<file path="src/rtl/onfi_cmd_responder_if.sv">
// Host-to-device ONFI command/address bus plus the decoded reports the NAND model consumes.
// master = host side, slave = device-side responder.
interface onfi_cmd_responder_if;
  logic        onfi_cen;
  logic        onfi_cle;
  logic        onfi_ale;
  logic        onfi_wen;
  logic [31:0] onfi_dq_i;
  logic        onfi_dq_en;
  logic        onfi_rbn;
  logic        cmd_valid;
  logic [7:0]  cmd_code;
  logic        addr_valid;
  logic [39:0] addr_data;
  logic [2:0]  addr_count;
  logic        reset_done;
  logic        proto_err;
  logic [7:0]  status_byte;

  modport master (
    output onfi_cen, onfi_cle, onfi_ale, onfi_wen, onfi_dq_i, onfi_dq_en,
    input  onfi_rbn, cmd_valid, cmd_code, addr_valid, addr_data, addr_count,
           reset_done, proto_err, status_byte
  );

  modport slave (
    input  onfi_cen, onfi_cle, onfi_ale, onfi_wen, onfi_dq_i, onfi_dq_en,
    output onfi_rbn, cmd_valid, cmd_code, addr_valid, addr_data, addr_count,
           reset_done, proto_err, status_byte
  );
endinterface

</file>
<file path="src/rtl/onfi_cmd_responder.sv">
// ONFI device-side command/address latch decoder with RESET busy window on R/B#.
// Outputs registered, one cycle after the sampling edge; no backpressure, every edge is consumed.
module onfi_cmd_responder #(
  parameter int RST_BUSY_CYCLES  = 16,
  parameter int READ_ADDR_CYCLES = 5
) (
  input logic                  onfi_clk,
  input logic                  onfi_rstn,
  onfi_cmd_responder_if.slave  bus
);
  localparam int CW = $clog2(RST_BUSY_CYCLES + 1);
  localparam logic [CW-1:0] CNT_LOAD = CW'(RST_BUSY_CYCLES);
  localparam logic [2:0]    RD_CYC   = 3'(READ_ADDR_CYCLES);

  typedef enum logic [1:0] {S_IDLE, S_ADDR, S_BUSY} state_e;

  state_e        state_q, state_d;
  logic [CW-1:0] cnt_q, cnt_d;
  logic [2:0]    exp_q, exp_d;
  logic [2:0]    addr_count_q, addr_count_d;
  logic [39:0]   addr_data_q, addr_data_d;
  logic [7:0]    cmd_code_q, cmd_code_d;
  logic          rbn_q, rbn_d;
  logic          cmd_valid_q, cmd_valid_d;
  logic          addr_valid_q, addr_valid_d;
  logic          reset_done_q, reset_done_d;
  logic          proto_err_q, proto_err_d;
  logic          do_cmd;

  logic       latch, cmd_lat, adr_lat, both_lat;
  logic [7:0] dq_byte;
  logic       unused_dq;

  assign latch     = !bus.onfi_cen && bus.onfi_wen && bus.onfi_dq_en;
  assign cmd_lat   = latch && bus.onfi_cle && !bus.onfi_ale;
  assign adr_lat   = latch && !bus.onfi_cle && bus.onfi_ale;
  assign both_lat  = latch && bus.onfi_cle && bus.onfi_ale;
  assign dq_byte   = bus.onfi_dq_i[7:0];
  assign unused_dq = ^bus.onfi_dq_i[31:8];

  always_comb begin
    state_d      = state_q;
    cnt_d        = cnt_q;
    exp_d        = exp_q;
    addr_count_d = addr_count_q;
    addr_data_d  = addr_data_q;
    cmd_code_d   = cmd_code_q;
    rbn_d        = rbn_q;
    cmd_valid_d  = 1'b0;
    addr_valid_d = 1'b0;
    reset_done_d = 1'b0;
    proto_err_d  = 1'b0;
    do_cmd       = 1'b0;

    case (state_q)
      S_IDLE: begin
        if (cmd_lat)      do_cmd      = 1'b1;
        else if (adr_lat) proto_err_d = 1'b1;
      end
      S_ADDR: begin
        if (bus.onfi_cen) begin
          proto_err_d = 1'b1;
          state_d     = S_IDLE;
        end else if (cmd_lat) begin
          // Abort the phase, then handle the command as if from IDLE.
          proto_err_d = 1'b1;
          do_cmd      = 1'b1;
        end else if (adr_lat) begin
          for (int i = 0; i < 5; i++) begin
            if (addr_count_q == 3'(i)) addr_data_d[8*i +: 8] = dq_byte;
          end
          addr_count_d = addr_count_q + 3'd1;
          if (addr_count_q + 3'd1 == exp_q) begin
            addr_valid_d = 1'b1;
            state_d      = S_IDLE;
          end
        end
      end
      S_BUSY: begin
        cnt_d = cnt_q - CW'(1);
        if (cnt_q == CW'(1)) begin
          rbn_d        = 1'b1;
          reset_done_d = 1'b1;
          state_d      = S_IDLE;
        end
        if (cmd_lat) begin
          if (dq_byte == 8'hFF) begin
            // A repeated RESET restarts the window, overriding expiry.
            cmd_valid_d  = 1'b1;
            cmd_code_d   = dq_byte;
            cnt_d        = CNT_LOAD;
            rbn_d        = 1'b0;
            reset_done_d = 1'b0;
            state_d      = S_BUSY;
          end else if (dq_byte == 8'h70) begin
            cmd_valid_d = 1'b1;
            cmd_code_d  = dq_byte;
          end else begin
            proto_err_d = 1'b1;
          end
        end else if (adr_lat) begin
          proto_err_d = 1'b1;
        end
      end
      default: state_d = S_IDLE;
    endcase

    if (both_lat) proto_err_d = 1'b1;

    if (do_cmd) begin
      cmd_code_d  = dq_byte;
      cmd_valid_d = 1'b1;
      case (dq_byte)
        8'hFF: begin
          state_d = S_BUSY;
          rbn_d   = 1'b0;
          cnt_d   = CNT_LOAD;
        end
        8'h90, 8'h00: begin
          state_d      = S_ADDR;
          exp_d        = (dq_byte == 8'h90) ? 3'd1 : RD_CYC;
          addr_count_d = '0;
          addr_data_d  = '0;
        end
        default: state_d = S_IDLE;
      endcase
    end
  end

  always_ff @(posedge onfi_clk or negedge onfi_rstn) begin
    if (!onfi_rstn) begin
      state_q      <= S_IDLE;
      cnt_q        <= '0;
      exp_q        <= '0;
      addr_count_q <= '0;
      addr_data_q  <= '0;
      cmd_code_q   <= '0;
      rbn_q        <= 1'b1;
      cmd_valid_q  <= 1'b0;
      addr_valid_q <= 1'b0;
      reset_done_q <= 1'b0;
      proto_err_q  <= 1'b0;
    end else begin
      state_q      <= state_d;
      cnt_q        <= cnt_d;
      exp_q        <= exp_d;
      addr_count_q <= addr_count_d;
      addr_data_q  <= addr_data_d;
      cmd_code_q   <= cmd_code_d;
      rbn_q        <= rbn_d;
      cmd_valid_q  <= cmd_valid_d;
      addr_valid_q <= addr_valid_d;
      reset_done_q <= reset_done_d;
      proto_err_q  <= proto_err_d;
    end
  end

  assign bus.onfi_rbn    = rbn_q;
  assign bus.cmd_valid   = cmd_valid_q;
  assign bus.cmd_code    = cmd_code_q;
  assign bus.addr_valid  = addr_valid_q;
  assign bus.addr_data   = addr_data_q;
  assign bus.addr_count  = addr_count_q;
  assign bus.reset_done  = reset_done_q;
  assign bus.proto_err   = proto_err_q;
  assign bus.status_byte = {1'b1, rbn_q, rbn_q, 5'b0};
endmodule

</file>
<file path="src/flat_wrapper.sv">
// flat-port wrapper written by rule: the top's interface ports become plain ports
module onfi_cmd_responder_flat 
#(
  parameter int RST_BUSY_CYCLES  = 16,
  parameter int READ_ADDR_CYCLES = 5
)
  (onfi_clk, onfi_rstn, bus_onfi_cen, bus_onfi_cle, bus_onfi_ale, bus_onfi_wen, bus_onfi_dq_i, bus_onfi_dq_en, bus_onfi_rbn, bus_cmd_valid, bus_cmd_code, bus_addr_valid, bus_addr_data, bus_addr_count, bus_reset_done, bus_proto_err, bus_status_byte);
  onfi_cmd_responder_if bus_i ();
  input logic onfi_clk;
  input logic onfi_rstn;
  input wire logic [$bits(bus_i.onfi_cen)-1:0] bus_onfi_cen;
  input wire logic [$bits(bus_i.onfi_cle)-1:0] bus_onfi_cle;
  input wire logic [$bits(bus_i.onfi_ale)-1:0] bus_onfi_ale;
  input wire logic [$bits(bus_i.onfi_wen)-1:0] bus_onfi_wen;
  input wire logic [$bits(bus_i.onfi_dq_i)-1:0] bus_onfi_dq_i;
  input wire logic [$bits(bus_i.onfi_dq_en)-1:0] bus_onfi_dq_en;
  output wire logic [$bits(bus_i.onfi_rbn)-1:0] bus_onfi_rbn;
  output wire logic [$bits(bus_i.cmd_valid)-1:0] bus_cmd_valid;
  output wire logic [$bits(bus_i.cmd_code)-1:0] bus_cmd_code;
  output wire logic [$bits(bus_i.addr_valid)-1:0] bus_addr_valid;
  output wire logic [$bits(bus_i.addr_data)-1:0] bus_addr_data;
  output wire logic [$bits(bus_i.addr_count)-1:0] bus_addr_count;
  output wire logic [$bits(bus_i.reset_done)-1:0] bus_reset_done;
  output wire logic [$bits(bus_i.proto_err)-1:0] bus_proto_err;
  output wire logic [$bits(bus_i.status_byte)-1:0] bus_status_byte;
  assign bus_i.onfi_cen = bus_onfi_cen;
  assign bus_i.onfi_cle = bus_onfi_cle;
  assign bus_i.onfi_ale = bus_onfi_ale;
  assign bus_i.onfi_wen = bus_onfi_wen;
  assign bus_i.onfi_dq_i = bus_onfi_dq_i;
  assign bus_i.onfi_dq_en = bus_onfi_dq_en;
  assign bus_onfi_rbn = bus_i.onfi_rbn;
  assign bus_cmd_valid = bus_i.cmd_valid;
  assign bus_cmd_code = bus_i.cmd_code;
  assign bus_addr_valid = bus_i.addr_valid;
  assign bus_addr_data = bus_i.addr_data;
  assign bus_addr_count = bus_i.addr_count;
  assign bus_reset_done = bus_i.reset_done;
  assign bus_proto_err = bus_i.proto_err;
  assign bus_status_byte = bus_i.status_byte;
  onfi_cmd_responder #(.RST_BUSY_CYCLES(RST_BUSY_CYCLES), .READ_ADDR_CYCLES(READ_ADDR_CYCLES)) u_core (.onfi_clk(onfi_clk), .onfi_rstn(onfi_rstn), .bus(bus_i));
endmodule
</file>
<file path="config.mk">
export PLATFORM = ihp-sg13g2
export DESIGN_NAME = onfi_cmd_responder_flat
export DESIGN_NICKNAME = d
export VERILOG_FILES = /design/src/rtl/onfi_cmd_responder_if.sv /design/src/rtl/onfi_cmd_responder.sv /design/src/flat_wrapper.sv
export SDC_FILE = /design/constraint.sdc
export NUM_CORES = 1
export LEC_CHECK = 0
export ABC_AREA = 1
export ABC_CLOCK_PERIOD_IN_PS = 1200
export BUFFER_PORTS_ARGS = -buffer_cell sg13g2_buf_4
export CAP_MARGIN = 0
export CORE_MARGIN = 25
export CORE_UTILIZATION = 35
export DETAILED_ROUTE_END_ITERATION = 7
export GPL_ROUTABILITY_DRIVEN = 0
export HOLD_SLACK_MARGIN = 0.02
export SLEW_MARGIN = 20
export SYNTH_ARGS = -nofsm -noshare
export SYNTH_HDL_FRONTEND = slang
export SYNTH_SLANG_ARGS = --single-unit
</file>
<file path="constraint.sdc">
create_clock -name onfi_clk -period 1.2 [get_ports onfi_clk]
set_input_delay 0.06 -clock onfi_clk [delete_from_list [all_inputs] [get_ports onfi_clk]]
set_output_delay 0.06 -clock onfi_clk [all_outputs]
set_load 0.005 [all_outputs]
</file>
<file path="ihp-sg13g2_excerpts/config.mk">
# Excerpt of ihp-sg13g2/config.mk
# The design's config.mk overrides what is set with ?=.
export DONT_USE_CELLS += \
sg13g2_lgcp_1 \
sg13g2_sighold \
sg13g2_slgcp_1 \
sg13g2_dfrbp_2
export MIN_ROUTING_LAYER    ?= Metal2
export MAX_ROUTING_LAYER    ?= Metal5
</file>
<file path="ihp-sg13g2_excerpts/tech.lef">
# Excerpt of ihp-sg13g2/lef/sg13g2_tech.lef
LAYER Metal1
  TYPE ROUTING ;
  DIRECTION HORIZONTAL ;
  PITCH 0.42 ;
  WIDTH 0.16 ;
END Metal1
LAYER Metal2
  TYPE ROUTING ;
  DIRECTION VERTICAL ;
  PITCH 0.48 ;
  WIDTH 0.20 ;
END Metal2
LAYER Metal3
  TYPE ROUTING ;
  DIRECTION HORIZONTAL ;
  PITCH 0.42 ;
  WIDTH 0.20 ;
END Metal3
LAYER Metal4
  TYPE ROUTING ;
  DIRECTION VERTICAL ;
  PITCH 0.48 ;
  WIDTH 0.20 ;
END Metal4
LAYER Metal5
  TYPE ROUTING ;
  DIRECTION HORIZONTAL ;
  PITCH 0.42 ;
  WIDTH 0.20 ;
END Metal5
# Excerpt of ihp-sg13g2/lef/sg13g2_stdcell.lef
SITE CoreSite
  CLASS CORE ;
  SIZE 0.48 BY 3.78 ;
END CoreSite
</file>
<file path="ihp-sg13g2_excerpts/setRC.tcl">
# Excerpt of ihp-sg13g2/setRC.tcl
# kohm/um and pF/um, for estimates until the routed wires are extracted.
set_layer_rc -layer Metal2 -resistance 2.53519E-03 -capacitance 1.69121E-04
set_layer_rc -layer Metal3 -resistance 1.54329E-03 -capacitance 1.82832E-04
set_layer_rc -layer Metal4 -resistance 6.31424E-04 -capacitance 1.66454E-04
set_layer_rc -layer Metal5 -resistance 6.84051E-04 -capacitance 8.57431E-05
set_wire_rc -signal -resistance 2.07259E-03 -capacitance 1.73072E-04
set_wire_rc -clock -resistance 2.48603E-03 -capacitance 1.44812E-04
</file>
<file path="ihp-sg13g2_excerpts/cells.lib">
/* Parts of the Liberty data used for synthesis and timing (excerpt, values as in the source). It
   holds, for a selection of cell families, the type with the most instances after synthesis of run
   1. Some cells of the worst setup path after synthesis of run 1 are included. Some of that path's
   arcs have their delay table, in full. Everything else is left out. */
/* ihp-sg13g2/lib/sg13g2_stdcell_typ_1p20V_25C.lib */
library (sg13g2_stdcell_typ_1p20V_25C) {
  delay_model : table_lookup;
  capacitive_load_unit (1,pf);
  leakage_power_unit : "1pW";
  time_unit : "1ns";
  voltage_unit : "1V";
  input_threshold_pct_fall : 50;
  input_threshold_pct_rise : 50;
  nom_temperature : 25;
  nom_voltage : 1.2;
  output_threshold_pct_fall : 50;
  output_threshold_pct_rise : 50;
  slew_lower_threshold_pct_fall : 20;
  slew_lower_threshold_pct_rise : 20;
  slew_upper_threshold_pct_fall : 80;
  slew_upper_threshold_pct_rise : 80;
  operating_conditions (sg13g2_stdcell_typ_1p20V_25C) {
    process : 1;
    temperature : 25;
    voltage : 1.2;
  }
  lu_table_template (TIMING_DELAY_7x7ds1) {
    variable_1 : input_net_transition;
    variable_2 : total_output_net_capacitance;
  }
  cell (sg13g2_a21oi_1) {
    area : 9.072;
    cell_leakage_power : 114.477;
    pin (Y) {
      direction : "output";
      function : "!((A1*A2)+B1)";
    }
    pin (A1) {
      direction : "input";
      capacitance : 0.00301392;
    }
    pin (A2) {
      direction : "input";
      capacitance : 0.00304949;
    }
    pin (B1) {
      direction : "input";
      capacitance : 0.00287829;
    }
  }
  cell (sg13g2_buf_8) {
    area : 23.5872;
    pin (X) {
      direction : "output";
      function : "A";
      timing () {
        related_pin : "A";
        timing_sense : positive_unate;
        timing_type : combinational;
        cell_rise (TIMING_DELAY_7x7ds1) {
          index_1 ("0.0186, 0.0966, 0.174, 0.3294, 0.6408, 1.263, 2.5074");
          index_2 ("0.001, 0.1872, 0.312, 0.5184, 0.864, 1.44, 2.4");
          values ( \
            "0.0558704, 0.128711, 0.172578, 0.244419, 0.365035, 0.565099, 0.898737", \
            "0.0936785, 0.167695, 0.211413, 0.283443, 0.403843, 0.604508, 0.938082", \
            "0.118276, 0.194256, 0.23788, 0.309986, 0.430223, 0.630608, 0.964049", \
            "0.153844, 0.234287, 0.277558, 0.348997, 0.468887, 0.668695, 1.00243", \
            "0.202884, 0.292883, 0.335451, 0.406911, 0.526009, 0.725633, 1.05896", \
            "0.269509, 0.377137, 0.419155, 0.489546, 0.608051, 0.806617, 1.13888", \
            "0.359444, 0.487487, 0.536873, 0.606497, 0.725066, 0.923544, 1.25452" \
          );
        }
      }
    }
    pin (A) {
      direction : "input";
      capacitance : 0.00856578;
    }
  }
  cell (sg13g2_dfrbpq_1) {
    area : 48.9888;
    cell_leakage_power : 510.516;
    pin (Q) {
      direction : "output";
      function : "IQ";
    }
    pin (CLK) {
      direction : "input";
      capacitance : 0.00276968;
    }
    pin (D) {
      direction : "input";
      capacitance : 0.00141962;
    }
    pin (RESET_B) {
      direction : "input";
      capacitance : 0.00508666;
    }
    ff (IQ,IQN) {
      clear : "RESET_B'";
      clocked_on : "CLK";
      next_state : "D";
    }
  }
  cell (sg13g2_nand2_1) {
    area : 7.2576;
    cell_leakage_power : 81.2456;
    pin (Y) {
      direction : "output";
      function : "!(A*B)";
    }
    pin (A) {
      direction : "input";
      capacitance : 0.00288593;
    }
    pin (B) {
      direction : "input";
      capacitance : 0.00297812;
    }
  }
  cell (sg13g2_nor2_1) {
    area : 7.2576;
    cell_leakage_power : 82.9235;
    pin (Y) {
      direction : "output";
      function : "!(A+B)";
      timing () {
        related_pin : "B";
        timing_sense : negative_unate;
        timing_type : combinational;
        cell_rise (TIMING_DELAY_7x7ds1) {
          index_1 ("0.0186, 0.0966, 0.174, 0.3294, 0.6408, 1.263, 2.5074");
          index_2 ("0.001, 0.0234, 0.039, 0.0648, 0.108, 0.18, 0.3");
          values ( \
            "0.0354437, 0.167884, 0.257977, 0.406183, 0.654438, 1.06774, 1.75696", \
            "0.0583183, 0.203188, 0.293381, 0.442158, 0.690831, 1.10461, 1.79402", \
            "0.0706742, 0.236449, 0.327929, 0.476635, 0.725244, 1.14, 1.82824", \
            "0.0875366, 0.294866, 0.395804, 0.54924, 0.798443, 1.21217, 1.90141", \
            "0.110238, 0.382659, 0.507416, 0.682432, 0.944948, 1.36212, 2.05097", \
            "0.139966, 0.503209, 0.664244, 0.885028, 1.19355, 1.64636, 2.34522", \
            "0.178398, 0.659607, 0.878351, 1.16965, 1.5666, 2.11326, 2.89652" \
          );
        }
      }
    }
    pin (A) {
      direction : "input";
      capacitance : 0.00304068;
    }
    pin (B) {
      direction : "input";
      capacitance : 0.00291906;
    }
  }
}
</file>
# Word level (Yosys, flattened, before mapping)
# Index checks and enable logic that the tools add are counted.
# word_totals
wordCells	117
ff_bits	66
input_bits	39
# classes
n_eq_ne	15
addsub	2
n_mux	69
reduce_logical	20
# op_table
cell	n
40-bit 2-to-1 mux	6
8-bit 2-to-1 mux	10
1-bit 2-to-1 mux	29
5-bit 2-to-1 mux	5
3-bit 2-to-1 mux	7
8-bit equality test (second input constant)	2
2-bit 2-to-1 mux	8
8-bit by 7-bit equality test with 1-bit output (second input constant)	1
8-bit zero test	1
4-bit by 2-bit inequality test with 1-bit output (second input constant)	2
1-bit logical AND	7
3-bit by 2-bit equality test with 1-bit output (second input constant)	2
2-bit one-hot mux with 3 select lines	1
5-bit by 1-bit equality test with 1-bit output (second input constant)	1
5-bit by 1-bit subtractor with 5-bit output (second input constant)	1
4-bit by 3-bit inequality test with 1-bit output (second input constant)	1
2-bit one-hot mux with 2 select lines	1
4-bit AND reduction	1
2-bit nonzero test	2
3-bit by 1-bit adder with 3-bit output (second input constant)	1
3-bit by 1-bit equality test with 1-bit output (second input constant)	1
3-bit equality test	1
3-bit equality test (second input constant)	1
1-bit zero test	3
other kinds (11)	11

# Longest topological paths before layout
# Gate-level depths: netlist of run 1.
# logic_depth
word_depth	11
ltp_mapped	10
ltp_nobuf	9

# Worst setup path after synthesis of run 1
# Ideal clock, no wire load.
# synth_timing
path_kind	register to register
from	register u_core.state_q[0]
to	register u_core.addr_data_q[16] (netlist: u_core.bus.addr_data[16])
path_slack_ns	0.167
path_stages_with_launch	9
n_path_buf	2
t_arrival_ns	0.907
period_less_slack_ns	1.033
path_cell_list	dfrbpq_1 -> inv_1 -> nor2_1 -> nand3_1 -> nor2b_2 -> buf_8 -> buf_16 -> nand3_1 -> a21oi_1
# synth_between
elab_chain_cells	4
word_cells_on_any_way	6
cone_classes	eq/ne (1); mux (4); reduce/logical (1)
# synth_lines
item	line	source
start: declaration	onfi_cmd_responder.sv:17	state_e state_q, state_d;
start signal: assignment	onfi_cmd_responder.sv:144	state_q <= state_d;
2-bit by 1-bit equality test with 1-bit output	onfi_cmd_responder.sv:55	case (state_q)
40-bit 2-to-1 mux	onfi_cmd_responder.sv:55	
40-bit 2-to-1 mux	onfi_cmd_responder.sv:113	case (dq_byte)
40-bit 2-to-1 mux *	onfi_cmd_responder.sv:110	if (do_cmd) begin
via u_core.addr_data_d[16]	onfi_cmd_responder.sv:21	logic [39:0] addr_data_q, addr_data_d;
end signal: assignment	onfi_cmd_responder.sv:148	addr_data_q <= addr_data_d;
end: declaration	onfi_cmd_responder.sv:21	
# The timed path passes the listed nets; every way through them passes the cells marked *.
# A chain may end at the register's enable or synchronous reset.

# Final worst setup path of run 1
# layout_timing
from	register u_core.state_q[0]
to	register u_core.addr_data_q[9] (netlist: u_core.bus.addr_data[9])
# Same word-level chain as after synthesis.

# Cells and area after synthesis of run 1, for the excerpt's cell types
# synth_cells_by_type
cell	n	total_area_um2
nand2_1	77	558.8
dfrbpq_1	65	3184.3
a21oi_1	48	435.5
nor2_1	21	152.4
buf_8	1	23.6
other types (21)	129	1270.1
total	341	5624.6

# Cell delays on the worst setup path before layout of run 1
# Ideal clock, no wire load.
# synth_launch
path_kind	register to register
launch_clock_arrival_ns	0.0000
# synth_arcs
cell	pins	edges	in_slew_ns	fanout	load_pF	arc_delay_ns	out_arrival_ns
dfrbpq_1	CLK to Q	rise to rise	0.0000	4	0.0120	0.1794	0.1794
inv_1	A to Y	rise to fall	0.0595	2	0.0060	0.0450	0.2244
nor2_1	B to Y	fall to rise	0.0324	3	0.0087	0.0858	0.3102
nand3_1	C to Y	rise to fall	0.0912	4	0.0171	0.1820	0.4922
nor2b_2	A to Y	fall to rise	0.1669	1	0.0087	0.0897	0.5819
buf_8	A to X	rise to rise	0.0773	9	0.0806	0.1158	0.6977
buf_16	A to X	rise to rise	0.0547	10	0.0292	0.0790	0.7768
nand3_1	A to Y	rise to fall	0.0229	1	0.0030	0.0576	0.8343
a21oi_1	A2 to Y	fall to rise	0.0599	1	0.0014	0.0723	0.9066
# synth_capture
t_arrival_ns	0.9066
required_time_ns	1.0739
path_slack_ns	0.1672

==> run_results.csv, run 1 <==
group,metric,value,unit
place,placement.io_buffers,72,
critical_path,cp_most_frequent_cell,"sg13g2_nand3_1",
synthesis,synth-seq-cells,65,
sta,drv_fanout,1,
die,die_h,177,microns
sta,slew_viol_final,0,
clock_network,clockRootBuffer,"sg13g2_buf_4",
layout,num_antenna_cells,0,
grt,global_route_wire_length_before_repair,19.7,mm
sta,fin_setup_tns,0,ns
drt,detailroute.via_count,2735,
die,floorplan.initialDensity,0.357,
drt,remaining_drc_errors,0,
critical_path,required,1.41,ns
synthesis,number_of_warnings_reported_in_the_yosys_synthesis_log,1,
power,vdd.ir_drop.worst,15.1,mV
synthesis,synth.cell_area,5620,sq um
grt,maximum_number_of_pins_on_one_net_before_global_route_repair,17,
clock_network,clk_latency,0.34,ns
grt,via_count_of_the_first_global_routing_pass,2827,
sta,fin_ws,0.0984,ns
power,power_density,740,nW/um^2
place,preCtsSetupSlack,0.0673,ns
clock_network,tritoncts,"done",
sta,worstMarginPinSlew,0.220,ns
synthesis,yosys.cell_types.count,26,
drt,dr.pass1.iters,4,
layout,drive_above_1_share,0.253,
layout,layout.cells.most_common,"sg13g2_nand2_1",
critical_path,worst-endpoint-arrival,1.31,ns
critical_path,setup.worst_path.start_class,"register",
sta,count_of_final_setup_violators,0,
layout,final_nets,517,
sta,min_period_over_period,0.918,
hold_path,hold_path_class,"input pin to register",
layout,fillCellCount,971,
synthesis,commonest_register_cell_after_synthesis,"sg13g2_dfrbpq_1",
critical_path,crit_path_max_incr_delay,0.18,ns
flow_run,maxCapViolCount,0,
synthesis,synth_top_area_share,0.566,
synthesis,synth_seq_area_share,0.566,
layout,syn2layout_area_growth,33.8,%
grt,grt_antenna_before_repair,0,
die,rows,33,
clock_network,tritoncts.num_buffers,17,
die,area_of_the_die,31200,sq um
critical_path,critical_path_slowest_stage_cell,"sg13g2_dfrbpq_1",
sta,max_freq,908,MHz
drt,postRouteWirelength,12.8,mm
sta,slew-limit-headroom,0.912,
sta,final_period_minus_worst_setup_slack,1.10,ns
grt,grt_usage,0.0572,
critical_path,path_cells,"inv_1 > nor2_2 > nand3_1 > nor2b_2 > buf_8 > buf_1 > nand3_1 > a21oi_1",
die,ioPinCount,103,
drt,drt-vias-per-instance,5.57,
drt,drtIter0Drc,172,
clock_network,clkSlewWorstSetupHoldPaths,0.03,ns
status,status,"finished, violations left",
power,total_power,0.00557,W
sta,grt_setup_unrepaired,"no",
synthesis,post_synth_main_area_contributors,"sg13g2_dfrbpq_1 (57%), sg13g2_nand2_1 (9.9%), sg13g2_nand3_1 (8.4%)",
drt,post_drt_wl_per_cell,26.1,microns
sta,hold_violations,0,
place,hpwlAfterDp,9.96,mm
clock_network,htree_levels,4,
synthesis,syn_inst,341,
layout,layout.cells.most_common_list,"sg13g2_nand2_1 (77), sg13g2_buf_4 (75), sg13g2_dfrbpq_1 (65)",
die,tap-cell-count,0,
die,placeableCoreArea,15700,sq um
power,leakagePower,555,nW
status,failing_checks,"fanout limit",
sta,clock-skew-final,0.00852,ns
drt,ant_nets,0,
clock_network,numClockSinks,65,
synthesis,synth.avg_cell_area,16.5,sq um
critical_path,cpLargestDelayFamily,"simple AND/OR/NAND/NOR gates",
critical_path,crit_path_buffers_inverters,3,
critical_path,worstSetupEndpointType,"register",
critical_path,crit_fanout,8,
grt,grt.overflow.total,0,
critical_path,timing_worst_setup_path_type,"register to register",
clock_network,cts-root-to-sink-buffers,2,
die,width_of_the_chip,177,microns
synthesis,synth.largest_area_cell,"sg13g2_dfrbpq_1",
[layout make-up]
cell class                 instances  area [sq um]  area share
sequential                        65          3180       0.423
multi-input combinational        235          2040       0.271
timing repair buffer             134          1680       0.223
clock buffer                      17           392      0.0521
inverter                          19           105      0.0140
clock inverter                    15          81.6      0.0108
tie                                6          43.5     0.00579
[power by group]
part           switching (W)  internal, W  total, W
Sequential         0.0000948      0.00324   0.00333
Clock               0.000652      0.00104   0.00169
Combinational       0.000263     0.000280  0.000542
Total                0.00101      0.00456   0.00557
[worst paths after layout]
| kind | from | end | slack, ns | depth (start not counted) |
|---|---|---|---|---|
| worst min register to register | u_core.cnt_q[4] | u_core.cnt_q[4] | 0.30 | 1 |
| worst max register to register | u_core.state_q[0] | u_core.bus.addr_data[9] | 0.1 | 8 |
| max in group asynchronous | onfi_rstn | u_core.bus.addr_data[36] | 0.46 | 4 |
| min in group asynchronous | onfi_rstn | u_core.bus.cmd_code[4] | 0.32 | 2 |
| worst min-delay path | bus_onfi_wen | u_core.bus.proto_err | 0.09 | 6 |
| worst max-delay path | u_core.state_q[0] | u_core.bus.addr_data[9] | 0.1 | 8 |
[registers in the layout (all words and copies together) (netlist names)]
signal                 flops
u_core.bus.addr_data      40
u_core.bus.cmd_code        8
u_core.cnt_q               5
u_core.bus.addr_count      3
u_core.exp_q               2
u_core.state_q             2
u_core.bus.addr_valid      1
u_core.bus.cmd_valid       1
u_core.bus.onfi_rbn        1
u_core.bus.proto_err       1
u_core.bus.reset_done      1
[kinds of logic after synthesis]
group	after synthesis	share of synthesized area
buf+inv	39	0.0716
other cells	2	0.00258
flops	65	0.566
xor+xnor	3	0.00774
compound gates	56	0.0910
simple gates	176	0.261
[what timing repair did]
item	CTS	global route
hold endpoints to repair	38	0
hold buffers	11	0
setup buffers	0	3
gates resized for setup	0	8
setup endpoints to repair	0	38
[Yosys cell counts, drive strengths merged (3+ instances only)]
cell and count:
o21ai 7, nand2 85, nor3 8, buf 20
inv 19, nand2b 3, xnor2 3, nor2 23
a21oi 48, dfrbpq 65, nor2b 3, nand3 52
[layer usage]
| metal | global-route usage | wire (microns) |
|---|---|---|
| Metal3 | 0.0886 | 5720 |
| Metal2 | 0.146 | 6900 |
| Metal4 | 0 | 209 |
| Metal5 | 0 | 0 |
[worst reg2reg max path: cells and delay by family (launching register included)]
| family | cells | stage delay (ns) |
|---|---|---|
| buffers and inverters | 3 | 0.28 |
| DFF | 1 | 0.18 |
| AOI/OAI and AO/OA | 1 | 0.09 |
| and+or+nand+nor | 4 | 0.43 |
[stage by stage]
stage | cells | hold WS [ns] | cell area (sq um) | utilization
6_report | 491 | 0.0920 | 7530 | 0.478
5_1_grt | 491 | 0.0955 | 7530 | 0.478
4_1_cts | 488 | 0.0929 | 7470 | 0.474
3_5_place_dp | 445 | 0.253 | 6810 | 0.433
3_3_place_gp | 445 | 0.255 | 6810 | 0.433
2_1_floorplan | 345 | 0.157 | 5650 | -
Note: power is estimated with default switching activity, not from simulation.
==> run 2: changes to the inputs <==
==> constraint.sdc (replaced) <==
create_clock -name onfi_clk -period 1.2 [get_ports onfi_clk]
set_input_delay 0.12 -clock onfi_clk [delete_from_list [all_inputs] [get_ports onfi_clk]]
set_output_delay 0.12 -clock onfi_clk [all_outputs]
set_load 0.005 [all_outputs]
==> run_results.csv, run 2 (same netlist as run 1, synthesis figures left out) <==
group,metric,value,unit
power,power_density,734,nW/um^2
layout,syn2layout_area_growth,34.7,%
critical_path,setup.worst_path.start_class,"input pin",
critical_path,path_cells,"dlygate4sd3_1 > buf_4 > inv_1 > nand3_1 > nor2b_2 > buf_8 > buf_2 > nand2_2 > buf_8 > nand2_2 > a21oi_1",
layout,max_reg_flops,40,
sta,final_period_minus_worst_setup_slack,1.13,ns
place,dpl.cell_count,446,
critical_path,crit_path_max_incr_delay,0.36,ns
sta,worstMarginPinSlew,0.233,ns
sta,max_freq,882,MHz
drt,postRouteWirelength,12.8,mm
drt,drtIter0Drc,92,
clock_network,numClockSinks,65,
die,tap-cell-count,0,
drt,dr.pass1.iters,4,
status,failing_checks,"fanout limit",
sta,min_period_over_period,0.944,
layout,finished_core_util,0.481,
layout,fillCellCount,950,
die,floorplan.initialDensity,0.357,
layout,final_nets,517,
drt,detailroute.via_count,2756,
critical_path,timing_worst_setup_path_type,"input pin to register",
sta,clock-skew-final,0.00317,ns
clock_network,cts-root-to-sink-buffers,2,
clock_network,clkSlewWorstSetupHoldPaths,0.03,ns
sta,slew-limit-headroom,0.907,
grt,maximum_number_of_pins_on_one_net_before_global_route_repair,17,
die,rows,33,
power,leakagePower,556,nW
critical_path,required,1.41,ns
layout,layout.cells.most_common_list,"sg13g2_buf_4 (75), sg13g2_nand2_1 (70), sg13g2_dfrbpq_1 (65)",
status,status,"finished, violations left",
drt,ant_nets,0,
clock_network,clk_latency,0.33,ns
grt,grt.overflow.total,0,
die,area_of_the_die,31200,sq um
place,placement.io_buffers,72,
sta,fin_setup_tns,0,ns
die,ioPinCount,103,
layout,finish.cell_count_without_fillers,491,
clock_network,htree_levels,4,
critical_path,worstSetupEndpointType,"register",
sta,drv_fanout,1,
die,width_of_the_chip,177,microns
place,hpwlAfterDp,9.77,mm
sta,slew_viol_final,0,
place,detailed_place.area,6850,sq um
sta,hold_violations,0,
grt,grt_antenna_before_repair,0,
hold_path,hold_path_class,"input pin to async pin",
drt,post_drt_wl_per_cell,26.0,microns
grt,grt_usage,0.0567,
sta,count_of_final_setup_violators,0,
layout,num_antenna_cells,0,
power,vdd.ir_drop.worst,26.2,mV
die,placeableCoreArea,15700,sq um
drt,remaining_drc_errors,0,
critical_path,reg2reg_slack,0.07,ns
grt,global_route_wire_length_before_repair,19.5,mm
critical_path,worst-endpoint-arrival,1.34,ns
flow_run,maxCapViolCount,0,
clock_network,clockRootBuffer,"sg13g2_buf_4",
critical_path,crit_fanout,8,
die,die_h,177,microns
sta,grt_setup_unrepaired,"yes",
layout,final_design_area_no_fill,7580,sq um
drt,drt-vias-per-instance,5.61,
clock_network,tritoncts.num_buffers,17,
layout,drive_above_1_share,0.269,
critical_path,critical_path_slowest_stage_cell,"sg13g2_dlygate4sd3_1",
layout,layout.cells.most_common,"sg13g2_buf_4",
clock_network,tritoncts,"done",
grt,via_count_of_the_first_global_routing_pass,2893,
==> run 2: changes by cell type in the layout (fill, tap and decap cells not counted), sizes merged <==
cell,previous run,this run
dlygate4sd3,11,8
buf,140,142
dlygate4sd2,0,1
==> run 2: cell type report <==
| cell class | instances | area [sq um] | area share |
|---|---|---|---|
| sequential | 65 | 3180 | 0.420 |
| multi-input combinational | 235 | 2060 | 0.272 |
| timing repair buffer | 134 | 1700 | 0.225 |
| clock buffer | 17 | 392 | 0.0517 |
| inverter | 19 | 107 | 0.0141 |
| clock inverter | 15 | 81.6 | 0.0108 |
| tie | 6 | 43.5 | 0.00575 |
==> run 2: per-stage QoR <==
step	hold slack [ns]	power, W	setup slack (ns)
3_3_place_gp	0.286	0.00387	0.0392
4_1_cts	0.122	0.00561	0.0128
5_1_grt	0.124	0.00578	-0.0208
3_5_place_dp	0.289	0.00388	0.0210
6_report	0.134	0.00556	0.0667
2_1_floorplan	0.217	0.00356	0.167
==> run 2: report_power, final <==
| part | switching, W | internal, W |
|---|---|---|
| sequential | 0.0000956 | 0.00324 |
| combinational | 0.000262 | 0.000273 |
| clock | 0.000654 | 0.00104 |
==> run 2: critical path, delay by kind of cell <==
kind | cells | cell delay, ns
AO/OA/AOI/OAI | 1 | 0.06
buffers and inverters | 6 | 0.79
AND/OR/NAND/NOR | 4 | 0.37
==> run 2: per-layer routing <==
metal,wire length [microns],global-route usage
Metal5,19,0
Metal4,202,0
Metal3,5710,0.0928
Metal2,6840,0.139
==> run 2: final timing paths <==
path | end | cells after the start | startpoint
max | u_core.bus.addr_data[21] | 11 | bus_onfi_cle
min | u_core.state_q[1] | 2 | onfi_rstn
max reg2reg | u_core.bus.addr_data[21] | 10 | u_core.state_q[0]
min reg2reg | u_core.bus.addr_data[32] | 2 | u_core.bus.addr_data[32]
max in group asynchronous | u_core.bus.addr_data[38] | 3 | onfi_rstn
min in group onfi_clk | u_core.exp_q[2] | 6 | bus_onfi_dq_i[1]
==> run 2: timing repair <==
action | 4_1_cts | 5_1_grt
resized for setup | 0 | 19
endpoints found under the hold margin | 20 | 0
setup buffers | 0 | 5
hold buffers | 9 | 0
endpoints found under the setup margin | 0 | 41
==> run 3: changes to the inputs <==
ABC_AREA = not set   (was 1)
CORE_ASPECT_RATIO = 1.75   (was not set)
==> run_results.csv, run 3 <==
group,metric,value,unit
clock_network,cts-root-to-sink-buffers,2,
critical_path,crit_path_max_incr_delay,0.35,ns
clock_network,clk_latency,0.30,ns
drt,remaining_drc_errors,0,
grt,via_count_of_the_first_global_routing_pass,2937,
power,p_int,0.00517,W
die,area_of_the_die,32300,sq um
die,die_h,220,microns
synthesis,synth.avg_cell_area,17.4,sq um
sta,grt_setup_unrepaired,"no",
status,status,"finished, violations left",
power,pwr-share-seq,0.493,
sta,fin_setup_tns,0,ns
layout,syn2layout_area_growth,37.7,%
drt,drtIter0Drc,178,
drt,dr.pass1.iters,4,
critical_path,worst-endpoint-arrival,1.30,ns
flow_run,maxCapViolCount,0,
sta,max_freq,894,MHz
status,failing_checks,"fanout limit",
layout,drive_above_1_share,0.258,
layout,fillCellCount,939,
sta,hold_violations,0,
critical_path,timing_worst_setup_path_type,"input pin to register",
drt,ant_nets,0,
critical_path,worstSetupEndpointType,"register",
layout,max_reg_flops,40,
clock_network,clkSlewWorstSetupHoldPaths,0.03,ns
drt,postRouteWirelength,13.9,mm
sta,fin_ws,0.0821,ns
sta,count_of_final_setup_violators,0,
grt,grt.overflow.total,0,
synthesis,top_cells_by_instance_count_after_synthesis,"sg13g2_dfrbpq_1 (65), sg13g2_o21ai_1 (46), sg13g2_nand3_1 (44)",
grt,maximum_number_of_pins_on_one_net_before_global_route_repair,17,
clock_network,numClockSinks,65,
power,power.net_switching,0.000973,W
sta,slew_viol_final,0,
power,power.combinational.fraction,0.045,
power,leakagePower,565,nW
layout,layout.cells.most_common_list,"sg13g2_buf_4 (78), sg13g2_dfrbpq_1 (64), sg13g2_o21ai_1 (46)",
power,power.switching_fraction,0.158,
critical_path,path_cells,"dlygate4sd3_1 > buf_4 > and4_1 > nand2_1 > nor4_1 > buf_1 > a21o_1",
sta,clock-skew-final,0.0107,ns
synthesis,post_synth_main_area_contributors,"sg13g2_dfrbpq_1 (55%), sg13g2_o21ai_1 (7.2%), sg13g2_nand3_1 (6.9%)",
clock_network,cts_setup_buffers,0,
power,power_density,773,nW/um^2
clock_network,tritoncts.num_buffers,17,
place,hpwlAfterDp,10.7,mm
clock_network,tritoncts,"done",
synthesis,synth.largest_area_cell,"sg13g2_dfrbpq_1",
power,p_clk_frac,0.462,
die,rows,44,
layout,num_antenna_cells,0,
die,width_of_the_chip,147,microns
clock_network,clockRootBuffer,"sg13g2_buf_8",
grt,grt_antenna_before_repair,0,
sta,min_period_over_period,0.932,
die,tap-cell-count,0,
sta,slew-limit-headroom,0.880,
synthesis,synth.most_common_cell,"sg13g2_dfrbpq_1",
place,placement.io_buffers,72,
synthesis,number_of_warnings_reported_in_the_yosys_synthesis_log,1,
synthesis,commonest_register_cell_after_synthesis,"sg13g2_dfrbpq_1",
synthesis,synth-seq-cells,65,
power,vdd.ir_drop.worst,16.4,mV
synthesis,synth_seq_area_share,0.552,
clock_network,htree_levels,4,
die,placeableCoreArea,16000,sq um
grt,grt_usage,0.0602,
synthesis,yosys.cell_types.count,31,
place,preCtsSetupSlack,0.0240,ns
synthesis,synth.cell_area,5770,sq um
critical_path,critical_path_slowest_stage_cell,"sg13g2_dlygate4sd3_1",
drt,post_drt_wl_per_cell,29.7,microns
die,floorplan.initialDensity,0.360,
layout,final_nets,492,
synthesis,syn_inst,331,
grt,global_route_wire_length_before_repair,21.1,mm
sta,final_period_minus_worst_setup_slack,1.12,ns
sta,worstMarginPinSlew,0.302,ns
sta,drv_fanout,1,
die,ioPinCount,103,
drt,drt-vias-per-instance,6.18,
synthesis,synth_top_area_share,0.552,
hold_path,hold_path_class,"input pin to register",
critical_path,required,1.38,ns
critical_path,crit_fanout,7,
critical_path,setup.worst_path.start_class,"input pin",
drt,detailroute.via_count,2880,
layout,layout.cells.most_common,"sg13g2_buf_4",
==> run 3: cell types whose count changed after synthesis, moves of 5 or more <==
cell and change:
sg13g2_nand2_1 -71, sg13g2_o21ai_1 +39, sg13g2_buf_1 +13, sg13g2_nor2_1 -9, sg13g2_nand2_2 -8, sg13g2_nand2b_1 +8, sg13g2_nand3_1 -8, sg13g2_inv_1 -6
sg13g2_mux2_1 +6, sg13g2_a21oi_1 -5
==> run 3: final timing paths <==
kind	startpoint	end	slack, ns	cells past startpoint
setup / recovery	bus_onfi_dq_i[0]	u_core.bus.onfi_rbn	0.08	7
hold / removal	bus_onfi_dq_i[7]	u_core.bus.cmd_code[7]	0.05	2
setup reg to reg	u_core.state_q[0]	u_core.bus.cmd_code[5]	0.10	5
hold reg to reg	u_core.bus.addr_data[17]	u_core.bus.addr_data[17]	0.30	2
max in group asynchronous	onfi_rstn	u_core.bus.addr_data[27]	0.74	3
min in group asynchronous	onfi_rstn	u_core.bus.addr_data[35]	0.16	2
==> run 3: power groups by stage <==
stage	Sequential [W]	Clock [W]	Combinational [W]
final	0.00303	0.00284	0.000274
after global routing	0.00304	0.00299	0.000302
after CTS	0.00303	0.00288	0.000278
after detailed placement	0.00306	0	0.000272
after global placement	0.00305	0	0.000268
after floorplan	0.00305	0	0.0000854
==> run 3: critical path: cells and delay by family <==
| kind | cells | cell delay [ns] |
|---|---|---|
| buffers and inverters | 3 | 0.65 |
| and+or+nand+nor | 3 | 0.43 |
| AOI/OAI and AO/OA | 1 | 0.11 |
==> run 3: metal layers <==
metal	up-vias	GRT usage	wire, microns
Metal5	-	0	0
Metal4	0	0	273
Metal3	58	0.0883	5580
Metal2	1348	0.161	7990
Metal1	1474	-	-
==> run 3: cells by family (layout without fill, tap and decap cells) <==
kind of cell / Yosys count / in the layout / synth area share
AO/OA/AOI/OAI: 102 / 102 / 0.169
XOR/XNOR: 6 / 6 / 0.0151
buffers and inverters: 43 / 174 / 0.0638
flip-flops: 65 / 65 / 0.552
multiplexers: 6 / 6 / 0.0189
other: 2 / 6 / 0.00252
AND/OR/NAND/NOR: 107 / 107 / 0.179
==> run 3: per-stage QoR <==
stage          utilization  cells  hold slack (ns)  instance area, sq um  total power [W]
4_1_cts              0.494    466           0.0277                  7920          0.00619
6_report             0.495    466           0.0454                  7950          0.00614
3_5_place_dp         0.440    432            0.296                  7060          0.00333
2_1_floorplan            -    335            0.217                  5800          0.00313
5_1_grt              0.495    466           0.0209                  7950          0.00632
3_3_place_gp         0.440    432            0.294                  7060          0.00332
==> run 3: final cells by class <==
cell class | instances | area [sq um] | share of cell area
tie | 6 | 43.5 | 0.00548
timing repair buffer | 130 | 1600 | 0.201
clock buffer | 17 | 749 | 0.0943
clock inverter | 15 | 81.6 | 0.0103
sequential | 65 | 3190 | 0.401
multi-input combinational | 221 | 2220 | 0.279
inverter | 12 | 65.3 | 0.00822
==> run 3: timing repair <==
| item | 4_1_cts | 5_1_grt |
|---|---|---|
| endpoints found under the setup margin | 0 | 40 |
| hold endpoints to repair | 2 | 0 |
| resized for setup | 0 | 6 |
| hold buffers | 2 | 0 |
